[src/rtl/uart_tx_stim.sv]
// UART 8N1/8N2 transmitter fed by a small circular write FIFO.
// Serialises bytes LSB first at a fixed clocks-per-bit ratio; line idles high.
module uart_tx_stim #(
  parameter int CLKS_PER_BIT = 16,
  parameter int DEPTH_LOG2   = 3,
  parameter int STOP_BITS    = 1
) (
  input  logic                  clk_i,
  input  logic                  rst_i,
  input  logic [7:0]            wdata_i,
  input  logic                  wvalid_i,
  output logic                  wready_o,
  output logic [DEPTH_LOG2:0]   level_o,
  output logic                  busy_o,
  output logic                  txd_o
);

  localparam int                  DEPTH     = 1 << DEPTH_LOG2;
  localparam logic [DEPTH_LOG2:0] FULL      = (DEPTH_LOG2+1)'(DEPTH);
  localparam logic [DEPTH_LOG2:0] LVL_ONE   = (DEPTH_LOG2+1)'(1);
  localparam logic [DEPTH_LOG2-1:0] PTR_ONE = (DEPTH_LOG2)'(1);
  localparam logic [15:0]         RELOAD    = 16'(CLKS_PER_BIT - 1);
  localparam logic                STOP_LAST = 1'(STOP_BITS - 1);

  typedef enum logic [1:0] {IDLE, START, DATA, STOP} state_t;

  state_t                state;
  logic [7:0]            mem [DEPTH];
  logic [DEPTH_LOG2-1:0] wr_ptr;
  logic [DEPTH_LOG2-1:0] rd_ptr;
  logic [DEPTH_LOG2:0]   level;
  logic [15:0]           timer;
  logic [2:0]            bit_cnt;
  logic                  stop_cnt;
  logic [7:0]            shift;
  logic                  push;
  logic                  pop;
  logic                  tick;
  logic                  frame_done;

  assign wready_o   = level != FULL;
  assign level_o    = level;
  assign push       = wvalid_i & wready_o;
  assign tick       = timer == 16'd0;
  assign frame_done = (state == STOP) && tick && (stop_cnt == STOP_LAST);
  // The FSM pops either from idle or exactly at the last stop cycle, so the
  // next start bit follows the previous stop bit with no gap.
  assign pop        = (level != '0) && ((state == IDLE) || frame_done);

  always_ff @(posedge clk_i) begin
    if (push) mem[wr_ptr] <= wdata_i;
  end

  always_ff @(posedge clk_i) begin
    if (rst_i) begin
      wr_ptr <= '0;
      rd_ptr <= '0;
      level  <= '0;
    end else begin
      if (push) wr_ptr <= wr_ptr + PTR_ONE;
      if (pop)  rd_ptr <= rd_ptr + PTR_ONE;
      if (push && !pop)      level <= level + LVL_ONE;
      else if (pop && !push) level <= level - LVL_ONE;
    end
  end

  always_ff @(posedge clk_i) begin
    if (rst_i) begin
      state    <= IDLE;
      timer    <= '0;
      bit_cnt  <= '0;
      stop_cnt <= 1'b0;
      txd_o    <= 1'b1;
      busy_o   <= 1'b0;
    end else begin
      case (state)
        IDLE: begin
          txd_o <= 1'b1;
          if (pop) begin
            shift  <= mem[rd_ptr];
            txd_o  <= 1'b0;
            timer  <= RELOAD;
            busy_o <= 1'b1;
            state  <= START;
          end
        end
        START: begin
          if (tick) begin
            txd_o   <= shift[0];
            timer   <= RELOAD;
            bit_cnt <= '0;
            state   <= DATA;
          end else begin
            timer <= timer - 16'd1;
          end
        end
        DATA: begin
          if (tick) begin
            timer <= RELOAD;
            if (bit_cnt == 3'd7) begin
              txd_o    <= 1'b1;
              stop_cnt <= 1'b0;
              state    <= STOP;
            end else begin
              // shift[0] is on the line now; shift[1] is the next bit out
              shift   <= shift >> 1;
              txd_o   <= shift[1];
              bit_cnt <= bit_cnt + 3'd1;
            end
          end else begin
            timer <= timer - 16'd1;
          end
        end
        STOP: begin
          if (tick) begin
            timer <= RELOAD;
            if (stop_cnt == STOP_LAST) begin
              if (pop) begin
                shift <= mem[rd_ptr];
                txd_o <= 1'b0;
                state <= START;
              end else begin
                busy_o <= 1'b0;
                state  <= IDLE;
              end
            end else begin
              stop_cnt <= stop_cnt + 1'b1;
            end
          end else begin
            timer <= timer - 16'd1;
          end
        end
        default: state <= IDLE;
      endcase
    end
  end

endmodule

[config.mk]
export PLATFORM = ihp-sg13g2
export DESIGN_NAME = uart_tx_stim
export DESIGN_NICKNAME = d
export VERILOG_FILES = /design/src/rtl/uart_tx_stim.sv
export SDC_FILE = /design/constraint.sdc
export NUM_CORES = 1
export LEC_CHECK = 0
export BUFFER_PORTS_ARGS = -buffer_cell sg13g2_buf_1
export CAP_MARGIN = 20
export CELL_PAD_IN_SITES_DETAIL_PLACEMENT = 1
export CELL_PAD_IN_SITES_GLOBAL_PLACEMENT = 1
export CORE_ASPECT_RATIO = 1.1
export CORE_UTILIZATION = 52
export DETAILED_ROUTE_END_ITERATION = 10
export PLACE_DENSITY_LB_ADDON = 0.1
export RECOVER_POWER = 50
export SLEW_MARGIN = 5
export SYNTH_ARGS = -nofsm -noshare
export SYNTH_HDL_FRONTEND = slang
export SYNTH_SLANG_ARGS = --single-unit
[constraint.sdc]
create_clock -name clk_i -period 1.4 [get_ports clk_i]
set_input_delay 0.07 -clock clk_i [delete_from_list [all_inputs] [get_ports clk_i]]
set_output_delay 0.07 -clock clk_i [all_outputs]
set_load 0.02 [all_outputs]
==> results.toml, run 1 <==
[cts]
hold_buffers = 0
cts_buffers = 17
clock_latency_ps = 300
cts_sinks = 108
cts_tree = "done"
clk_pin_slew_ps = 30
ctsHtreeMaxLevel = 4
cts_root_buf = "buf_8"
cts.path.max_buffers = 2

[floorplanning]
die_area_mm2 = 0.0298
nWellTaps = 0
initial_core_util = 0.539
core-area_mm2 = 0.0183
rows = 37
die_w_um = 166
num_io_pins = 18
die_h_um = 179

[status]
outcome = "finished, violations left"
failed_checks = "fanout limit"

[logic_synthesis]
synth_comb_area_leader = "multiplexers"
yosysWarnings = 1
syn_avg_cell_area_um2 = 21.9
synth_compound_area_frac = 0.0564
ys_seq_area_frac = 0.537
synth-xor-area-share = 0.0162
synth_seq_cells = 108
synthMuxAreaShare = 0.211
synthTopCellsByArea = "dfrbpq_1, mux2_1, mux4_1"
netlist.area_leader.share = 0.537
yosysTopAreaCell = "dfrbpq_1"
synth-simple-area-share = 0.117
syn_inst = 449
synth_area_mm2 = 0.00985
ys_types = 38

[finish]
regArea_mm2 = 0.00529
layout_common_cells = "dfrbpq_1, tiehi, mux2_1"
areaGrowthSynthToFinish_pct = 16.5
nFillCells = 1074
multiInputGateArea_mm2 = 0.00396
num_antenna_cells = 0
fin_area_mm2 = 0.0115
fin_nets = 612
layout-drive-gt1-share = 0.0846

[critical_path]
required_ps = 1570
reg2reg_to = "shift[5]"
endpoint_kind = "flip-flop"
start_kind = "flip-flop"
path_class = "reg2reg"
worstPathMaxFanout = 6
rrSetupSlack_ps = 60
ff2ff_path_depth = 7
reg2reg_from = "timer[8]"
cp.arrival_ps = 1520

[power_and_ir_drop]
leakage_nw = 440
vdd_drop_max_mv = 9.86
seqPwrFrac = 0.501
switching_power_mw = 2.82
powerDensity_mw_per_mm2 = 1020
p_total_mw = 11.7
intPower_mw = 8.89
pwr-share-comb = 0.279
swShare = 0.241
clock_power_share = 0.221

[sta]
maxSlewViolCount = 0
period_share = 0.960
max_slew_margin = 0.888
worstMarginPinSlew_ps = 281
drv_fanout = 1
final-setup-viol-count = 0
finalHoldViolCount = 0
clock_skew_ps = 2.68
holdWs_ps = 33.2
tns_ps = 0
fmaxAchievable_ghz = 0.744
period_minus_slack_ps = 1340

[detailed_routing]
drt_iter0_markers = 145
antenna_left = 0
metal4_length_um = 118
viasPerCell = 5.80
top_layer_used = "Metal4"
vias = 3499
wl_per_cell_um = 25.9
wl_mm = 15.6
dr_wl_metal3_mm = 6.21
firstDrtPassIters = 4
drcViolationCount = 0
metal2Wirelength_mm = 9.27

[grt]
antenna_found_initial = 0
grt_pass1_vias = 3810
grt_pass1_wl_mm = 25.2
grt_overflow = 0
track_usage = 0.0750
grt_max_degree = 17

[place]
place_congestion = 0.454
hpwl_mm = 11.3
place_area_mm2 = 0.0106
io_buffers = 17

[worst_hold_path]
min_to = "wr_ptr[2]"
min_path_type = "in2reg"
hp-start = "rst_i"
whs_path_depth = 2

[run]
cap_viol_max_count = 0
==> synthesized netlist by cell type, drive strengths merged <==
cell type and number:
a21o 2, mux2 81, nor2 30, nor2b 17, nand2b 3, xnor2 7
buf 43, nand3 8, or2 7, a221oi 4, o21ai 24, xor2 4
and3 3, tiehi 1, dfrbpq 108, or3 2, nor4 8, and4 2
a22oi 1, and2 4, nand2 23, nand3b 3, mux4 16, or4 1
nand4 4, nor3 7, inv 11, a21oi 25
==> cell families after synthesis <==
kind of cell / Yosys count
multiplexers: 97
XOR/XNOR: 11
other: 1
buffers and inverters: 54
flip-flops: 108
AND/OR/NAND/NOR: 122
AO/OA/AOI/OAI: 56
==> power groups by stage <==
| stage | clock (mW) | sequential (mW) | combinational (mW) |
|---|---|---|---|
| floorplan | 0 | 5.77 | 2.75 |
| global placement | 0 | 5.87 | 3.02 |
| detailed placement | 0 | 5.90 | 3.09 |
| CTS | 2.64 | 5.87 | 3.14 |
| global route | 2.74 | 5.95 | 3.59 |
| finish | 2.58 | 5.86 | 3.26 |
==> cell type report <==
class	count	area share
Clock buffer	17	0.0653
Clock inverter	4	0.00190
Inverter	11	0.00522
Multi-Input combinational cell	286	0.346
Sequential cell	108	0.461
Tie cell	108	0.0683
Timing Repair Buffer	69	0.0524
==> worst max path at each step <==
stage	from	to	slack, ps	cells after the start
final	timer[8]	shift[5]	60	7
after global routing	timer[8]	shift[0]	-20	7
after CTS	level_o[2]	timer[7]	10	6
after detailed placement	timer[3]	timer[7]	-6	7
after global placement	timer[3]	level_o[2]	50	5
after floorplan	level_o[3]	level_o[2]	70	8
==> per-layer routing <==
| metal | GRT usage | vias to the layer above |
|---|---|---|
| Metal1 | - | 1879 |
| Metal2 | 0.214 | 1601 |
| Metal3 | 0.102 | 19 |
| Metal4 | 0 | 0 |
| Metal5 | 0 | - |
==> worst max-delay path, cell delays in order, from the launching register on <==
cell and delay [ps]:
dfrbpq_1 190, nor4_2 180, and4_2 250, buf_1 100
a21oi_2 140, buf_8 130, o21ai_1 110, mux2_1 130
==> through the flow <==
step           instances  utilization  setup slack [ps]
2_1_floorplan        556            -              67.6
3_3_place_gp         573        0.580              52.6
3_5_place_dp         573        0.580             -5.62
4_1_cts              594        0.622              12.0
5_1_grt              603        0.628             -15.9
6_report             603        0.628              55.4
==> registers in the layout, indices dropped and copies added (netlist names), named ones only <==
name     flops
level_o      4
txd_o        1
mem         64
busy_o       1
shift        8
wr_ptr       3
state        2
bit_cnt      3
timer       16
rd_ptr       3
==> timing repair <==
action                                  in CTS  in global routing
gates cloned                                 0                  0
endpoints found under the setup margin       7                 45
setup buffers                                0                  9
pin swaps                                    0                  6
hold endpoints to repair                     0                  0
resized for setup                            2                  6
Note: power is estimated with default switching activity, not from simulation.
==> run 2, diff against run 1 <==
==> constraint.sdc (replaced) <==
create_clock -name clk_i -period 1.5 [get_ports clk_i]
set_input_delay 0.075 -clock clk_i [delete_from_list [all_inputs] [get_ports clk_i]]
set_output_delay 0.075 -clock clk_i [all_outputs]
set_load 0.02 [all_outputs]
==> run 2 against run 1 <==
Compared with the run above: highest routed layer unchanged; total power decreased by 7.0%; sequential cell count unchanged; global-route usage increased by 0.057 points; cell area decreased by 0.74%; register-to-register slack improved by 40 ps; critical path depth unchanged; via count increased by 0.20%; clock skew increased by 4.0 ps; the run still ends with fanout limit unresolved; final cell count decreased by 1.3%; worst hold slack improved by 12 ps; fmax decreased by 4.0%; largest cell class unchanged.
==> results.toml, run 2 (same netlist as run 1, synthesis figures left out) <==
[cts]
cts.path.max_buffers = 2
ctsHtreeMaxLevel = 4
clk_pin_slew_ps = 30
cts_root_buf = "buf_8"
cts_tree = "done"
cts_sinks = 108
clock_latency_ps = 300
cts_buffers = 17

[finish]
fin_nets = 604
regMostFlops = "mem"
layout_common_cells = "dfrbpq_1, tiehi, mux2_1"
layout-drive-gt1-share = 0.0739
largest_reg_flops = 64
num_antenna_cells = 0
reg_top3 = "mem: 64 flops, timer: 16 flops, shift: 8 flops"
areaGrowthSynthToFinish_pct = 15.6

[floorplanning]
core-area_mm2 = 0.0183
rows = 37
die_area_mm2 = 0.0298
nWellTaps = 0
initial_core_util = 0.539
die_w_um = 166
die_h_um = 179
num_io_pins = 18

[power_and_ir_drop]
leakage_nw = 448
clock_power_share = 0.222
pwr-share-comb = 0.275
seqPwrFrac = 0.503
switching_power_mw = 2.65
vdd_drop_max_mv = 21.9
swShare = 0.243
powerDensity_mw_per_mm2 = 957
intPower_mw = 8.25

[worst_hold_path]
min_path_type = "in2reg"

[sta]
period_share = 0.933
max_slew_margin = 0.866
worstMarginPinSlew_ps = 336
tns_ps = 0
period_minus_slack_ps = 1400
clock_skew_ps = 6.64
finalHoldViolCount = 0
final-setup-viol-count = 0
holdWs_ps = 45.2
drv_fanout = 1
fmaxAchievable_ghz = 0.714
maxSlewViolCount = 0

[detailed_routing]
wl_mm = 15.7
drcViolationCount = 0
dr_wl_metal3_mm = 6.32
vias = 3506
antenna_left = 0
viasPerCell = 5.89
metal2Wirelength_mm = 9.15
metal4_length_um = 218
firstDrtPassIters = 4
drt_iter0_markers = 158
wl_per_cell_um = 26.4

[grt]
track_usage = 0.0756
grt_overflow = 0
grt_max_degree = 17
grt_pass1_wl_mm = 25.3
antenna_found_initial = 0
grt_pass1_vias = 3829

[place]
place_congestion = 0.456
io_buffers = 17
hpwl_mm = 11.4

[critical_path]
start_kind = "flip-flop"
cp.arrival_ps = 1580
required_ps = 1680
endpoint_kind = "flip-flop"
path_class = "reg2reg"
worstPathMaxFanout = 7

[status]
failed_checks = "fanout limit"
outcome = "finished, violations left"

[run]
cap_viol_max_count = 0
## run 2: changes by cell type in the layout (fill, tap and decap cells not counted)
cell	previous run	this run
buf_2	11	6
buf_1	52	48
nor3_1	5	7
nor3_2	2	0
buf_4	2	3
nor4_1	3	4
nor4_2	5	4
## run 2: final cells by class
cell class / instances / area (µm²)
fill: 1062 / 6870
sequential: 108 / 5290
multi-input combinational: 286 / 3940
tie: 108 / 784
clock buffer: 17 / 749
timing repair buffer: 61 / 541
inverter: 11 / 59.9
clock inverter: 4 / 21.8
## run 2: timing repair
item | CTS | global route
resized for setup | 0 | 6
setup endpoints to repair | 0 | 28
hold buffers | 0 | 0
setup buffers | 0 | 6
## run 2: final timing paths
path	from	end	slack (ps)	cells past startpoint
setup / recovery	timer[3]	state[1]	100	7
hold / removal	rst_i	shift[7]	50	3
setup reg to reg	timer[3]	state[1]	100	7
hold reg to reg	timer[15]	timer[15]	290	1
## run 2: metrics by stage
step	worst slack [ps]	power, mW	instance area (µm²)	instances	util
4_1_cts	4.61	10.8	11300	589	0.620
2_1_floorplan	168	7.95	10600	556	-
3_3_place_gp	104	8.27	10500	568	0.578
3_5_place_dp	40.8	8.40	10500	568	0.578
6_report	99.8	10.9	11400	595	0.624
5_1_grt	-1.14	11.4	11400	595	0.624
## run 2: metal layers
metal | up-vias | GRT usage | part of all wire
Metal1 | 1863 | - | -
Metal2 | 1609 | 0.210 | 0.58
Metal3 | 34 | 0.106 | 0.40
Metal4 | 0 | 0.00158 | 0.014
Metal5 | - | 0 | 0
## run 2: power by group through the flow
stage / Sequential (mW) / Combinational (mW) / Clock, mW
6_report: 5.49 / 2.99 / 2.42
5_1_grt: 5.57 / 3.25 / 2.56
4_1_cts: 5.50 / 2.90 / 2.45
3_5_place_dp: 5.52 / 2.88 / 0
3_3_place_gp: 5.48 / 2.78 / 0
2_1_floorplan: 5.38 / 2.56 / 0
## run 2: critical path: stages (launching register included)
cell      delay [ps]
dfrbpq_1         200
nor4_2           210
and4_2           290
buf_1            120
nand3_1          180
buf_1            120
xor2_1            90
nor2_1            60
==> run 3, diff against run 2 <==
==> constraint.sdc (replaced) <==
create_clock -name clk_i -period 1.5 [get_ports clk_i]
set_input_delay 0.15 -clock clk_i [delete_from_list [all_inputs] [get_ports clk_i]]
set_output_delay 0.15 -clock clk_i [all_outputs]
set_load 0.02 [all_outputs]
==> run 3 against run 2 <==
Compared with the run above: total power fell by 0.84%; count of clock-buffer cells in the layout unchanged; largest power group unchanged; combinational power down 2%; routed wire length fell by 2.7%; critical path type unchanged; fmax rose by 1.7%; the run still ends with fanout limit unresolved; global-route usage fell by 0.31 points; non-clock buffer count shrank 4; first-iteration DRC count grew 24%; cell area fell by 0.43%; clock power about the same; sequential power about the same; critical path depth unchanged.
==> results.toml, run 3 (same netlist as run 1, synthesis figures left out) <==
[floorplanning]
nWellTaps = 0
core-area_mm2 = 0.0183
num_io_pins = 18
rows = 37
initial_core_util = 0.539
die_area_mm2 = 0.0298
die_h_um = 179
die_w_um = 166

[finish]
fin_area_mm2 = 0.0113
areaGrowthSynthToFinish_pct = 15.1
regArea_mm2 = 0.00529
layout_common_cells = "dfrbpq_1, tiehi, mux2_1"
fin_nets = 600
regMostFlops = "mem"
reg_top3 = "mem: 64 flops, timer: 16 flops, shift: 8 flops"
nFillCells = 1083
num_antenna_cells = 0
multiInputGateArea_mm2 = 0.00393
layout-drive-gt1-share = 0.0728
largest_reg_flops = 64

[critical_path]
path_class = "reg2reg"
rrSetupSlack_ps = 120
start_kind = "flip-flop"
cp.arrival_ps = 1550
reg2reg_from = "timer[7]"
required_ps = 1680
endpoint_kind = "flip-flop"
cp-startpoint = "timer[7]"
worstPathMaxFanout = 7

[sta]
period_minus_slack_ps = 1380
max_slew_margin = 0.714
fmaxAchievable_ghz = 0.727
finalHoldViolCount = 0
rsz0062_at_grt = "no"
final-setup-viol-count = 0
drv_fanout = 1
worstMarginPinSlew_ps = 718
clock_skew_ps = 8.85
period_share = 0.917
maxSlewViolCount = 0
tns_ps = 0

[grt]
grt_overflow = 0
antenna_found_initial = 0
grt_pass1_wl_mm = 24.6
track_usage = 0.0724
grt_pass1_vias = 3807
grt_max_degree = 17

[power_and_ir_drop]
clock_power_share = 0.223
switching_power_mw = 2.60
seqPwrFrac = 0.505
leakage_nw = 447
pwr-share-comb = 0.271
powerDensity_mw_per_mm2 = 953
vdd_drop_max_mv = 11.2
intPower_mw = 8.20
swShare = 0.241

[place]
place_congestion = 0.457
hpwl_mm = 11.1
place_area_mm2 = 0.0105
io_buffers = 17

[cts]
cts_tree = "done"
clk_pin_slew_ps = 30
cts.path.max_buffers = 2
hold_buffers = 0
cts_buffers = 17
cts_root_buf = "buf_8"
clock_latency_ps = 300
ctsHtreeMaxLevel = 4
cts_sinks = 108

[worst_hold_path]
min_path_type = "in2reg"
hp-start = "rst_i"

[status]
failed_checks = "fanout limit"
outcome = "finished, violations left"

[detailed_routing]
wl_per_cell_um = 25.8
drt_iter0_markers = 196
viasPerCell = 5.92
antenna_left = 0
firstDrtPassIters = 4
wl_mm = 15.3
drcViolationCount = 0
vias = 3496

[run]
cap_viol_max_count = 0
## run 3: cell types whose count changed in the layout (fill, tap and decap cells not counted), sizes merged
cell / previous run / this run
buf: 78 / 74
## run 3: cell type report
| class | instances | share of cell area |
|---|---|---|
| multi-input combinational | 286 | 0.347 |
| inverter | 11 | 0.00528 |
| clock buffer | 17 | 0.0661 |
| timing repair buffer | 57 | 0.0440 |
| clock inverter | 4 | 0.00192 |
| sequential | 108 | 0.467 |
| tie | 108 | 0.0691 |
## run 3: stage by stage
step | power (mW) | std cells | setup WS [ps] | utilization | hold WS [ps]
2_1_floorplan | 7.95 | 556 | 168 | - | 259
3_3_place_gp | 8.27 | 568 | 103 | 0.578 | 273
3_5_place_dp | 8.39 | 568 | 60.6 | 0.578 | 286
4_1_cts | 10.8 | 589 | 18.6 | 0.620 | 132
5_1_grt | 11.3 | 591 | 4.22 | 0.621 | 124
6_report | 10.8 | 591 | 124 | 0.621 | 145
## run 3: power groups by stage
stage                     Clock [mW]  Sequential, mW  Combinational (mW)
final                           2.41            5.46                2.93
after CTS                       2.46            5.48                2.91
after detailed placement           0            5.51                2.88
after global placement             0            5.48                2.79
after global routing            2.55            5.54                3.21
after floorplan                    0            5.38                2.56
## run 3: what timing repair did
action | 4_1_cts | 5_1_grt
endpoints found under the setup margin | 0 | 21
setup buffers | 0 | 2
gates resized for setup | 0 | 3
## run 3: worst paths after layout
path,endpoint,cells past startpoint
worst max-delay path,timer[11],7
worst min-delay path,shift[7],3
worst max register to register,timer[11],7
worst min register to register,timer[15],1
## run 3: layer usage
metal | global-route usage | wire length [µm] | vias up
Metal1 | - | - | 1857
Metal2 | 0.196 | 8740 | 1608
Metal3 | 0.106 | 6340 | 31
Metal4 | 0.000788 | 190 | 0
Metal5 | 0 | 0 | -
## run 3: worst max-delay path, stage by stage (launching register included)
cell	delay (ps)
dfrbpq_1	210
nor4_2	190
and4_2	290
buf_1	130
nand2_2	80
o21ai_1	150
buf_2	160
a21oi_1	50
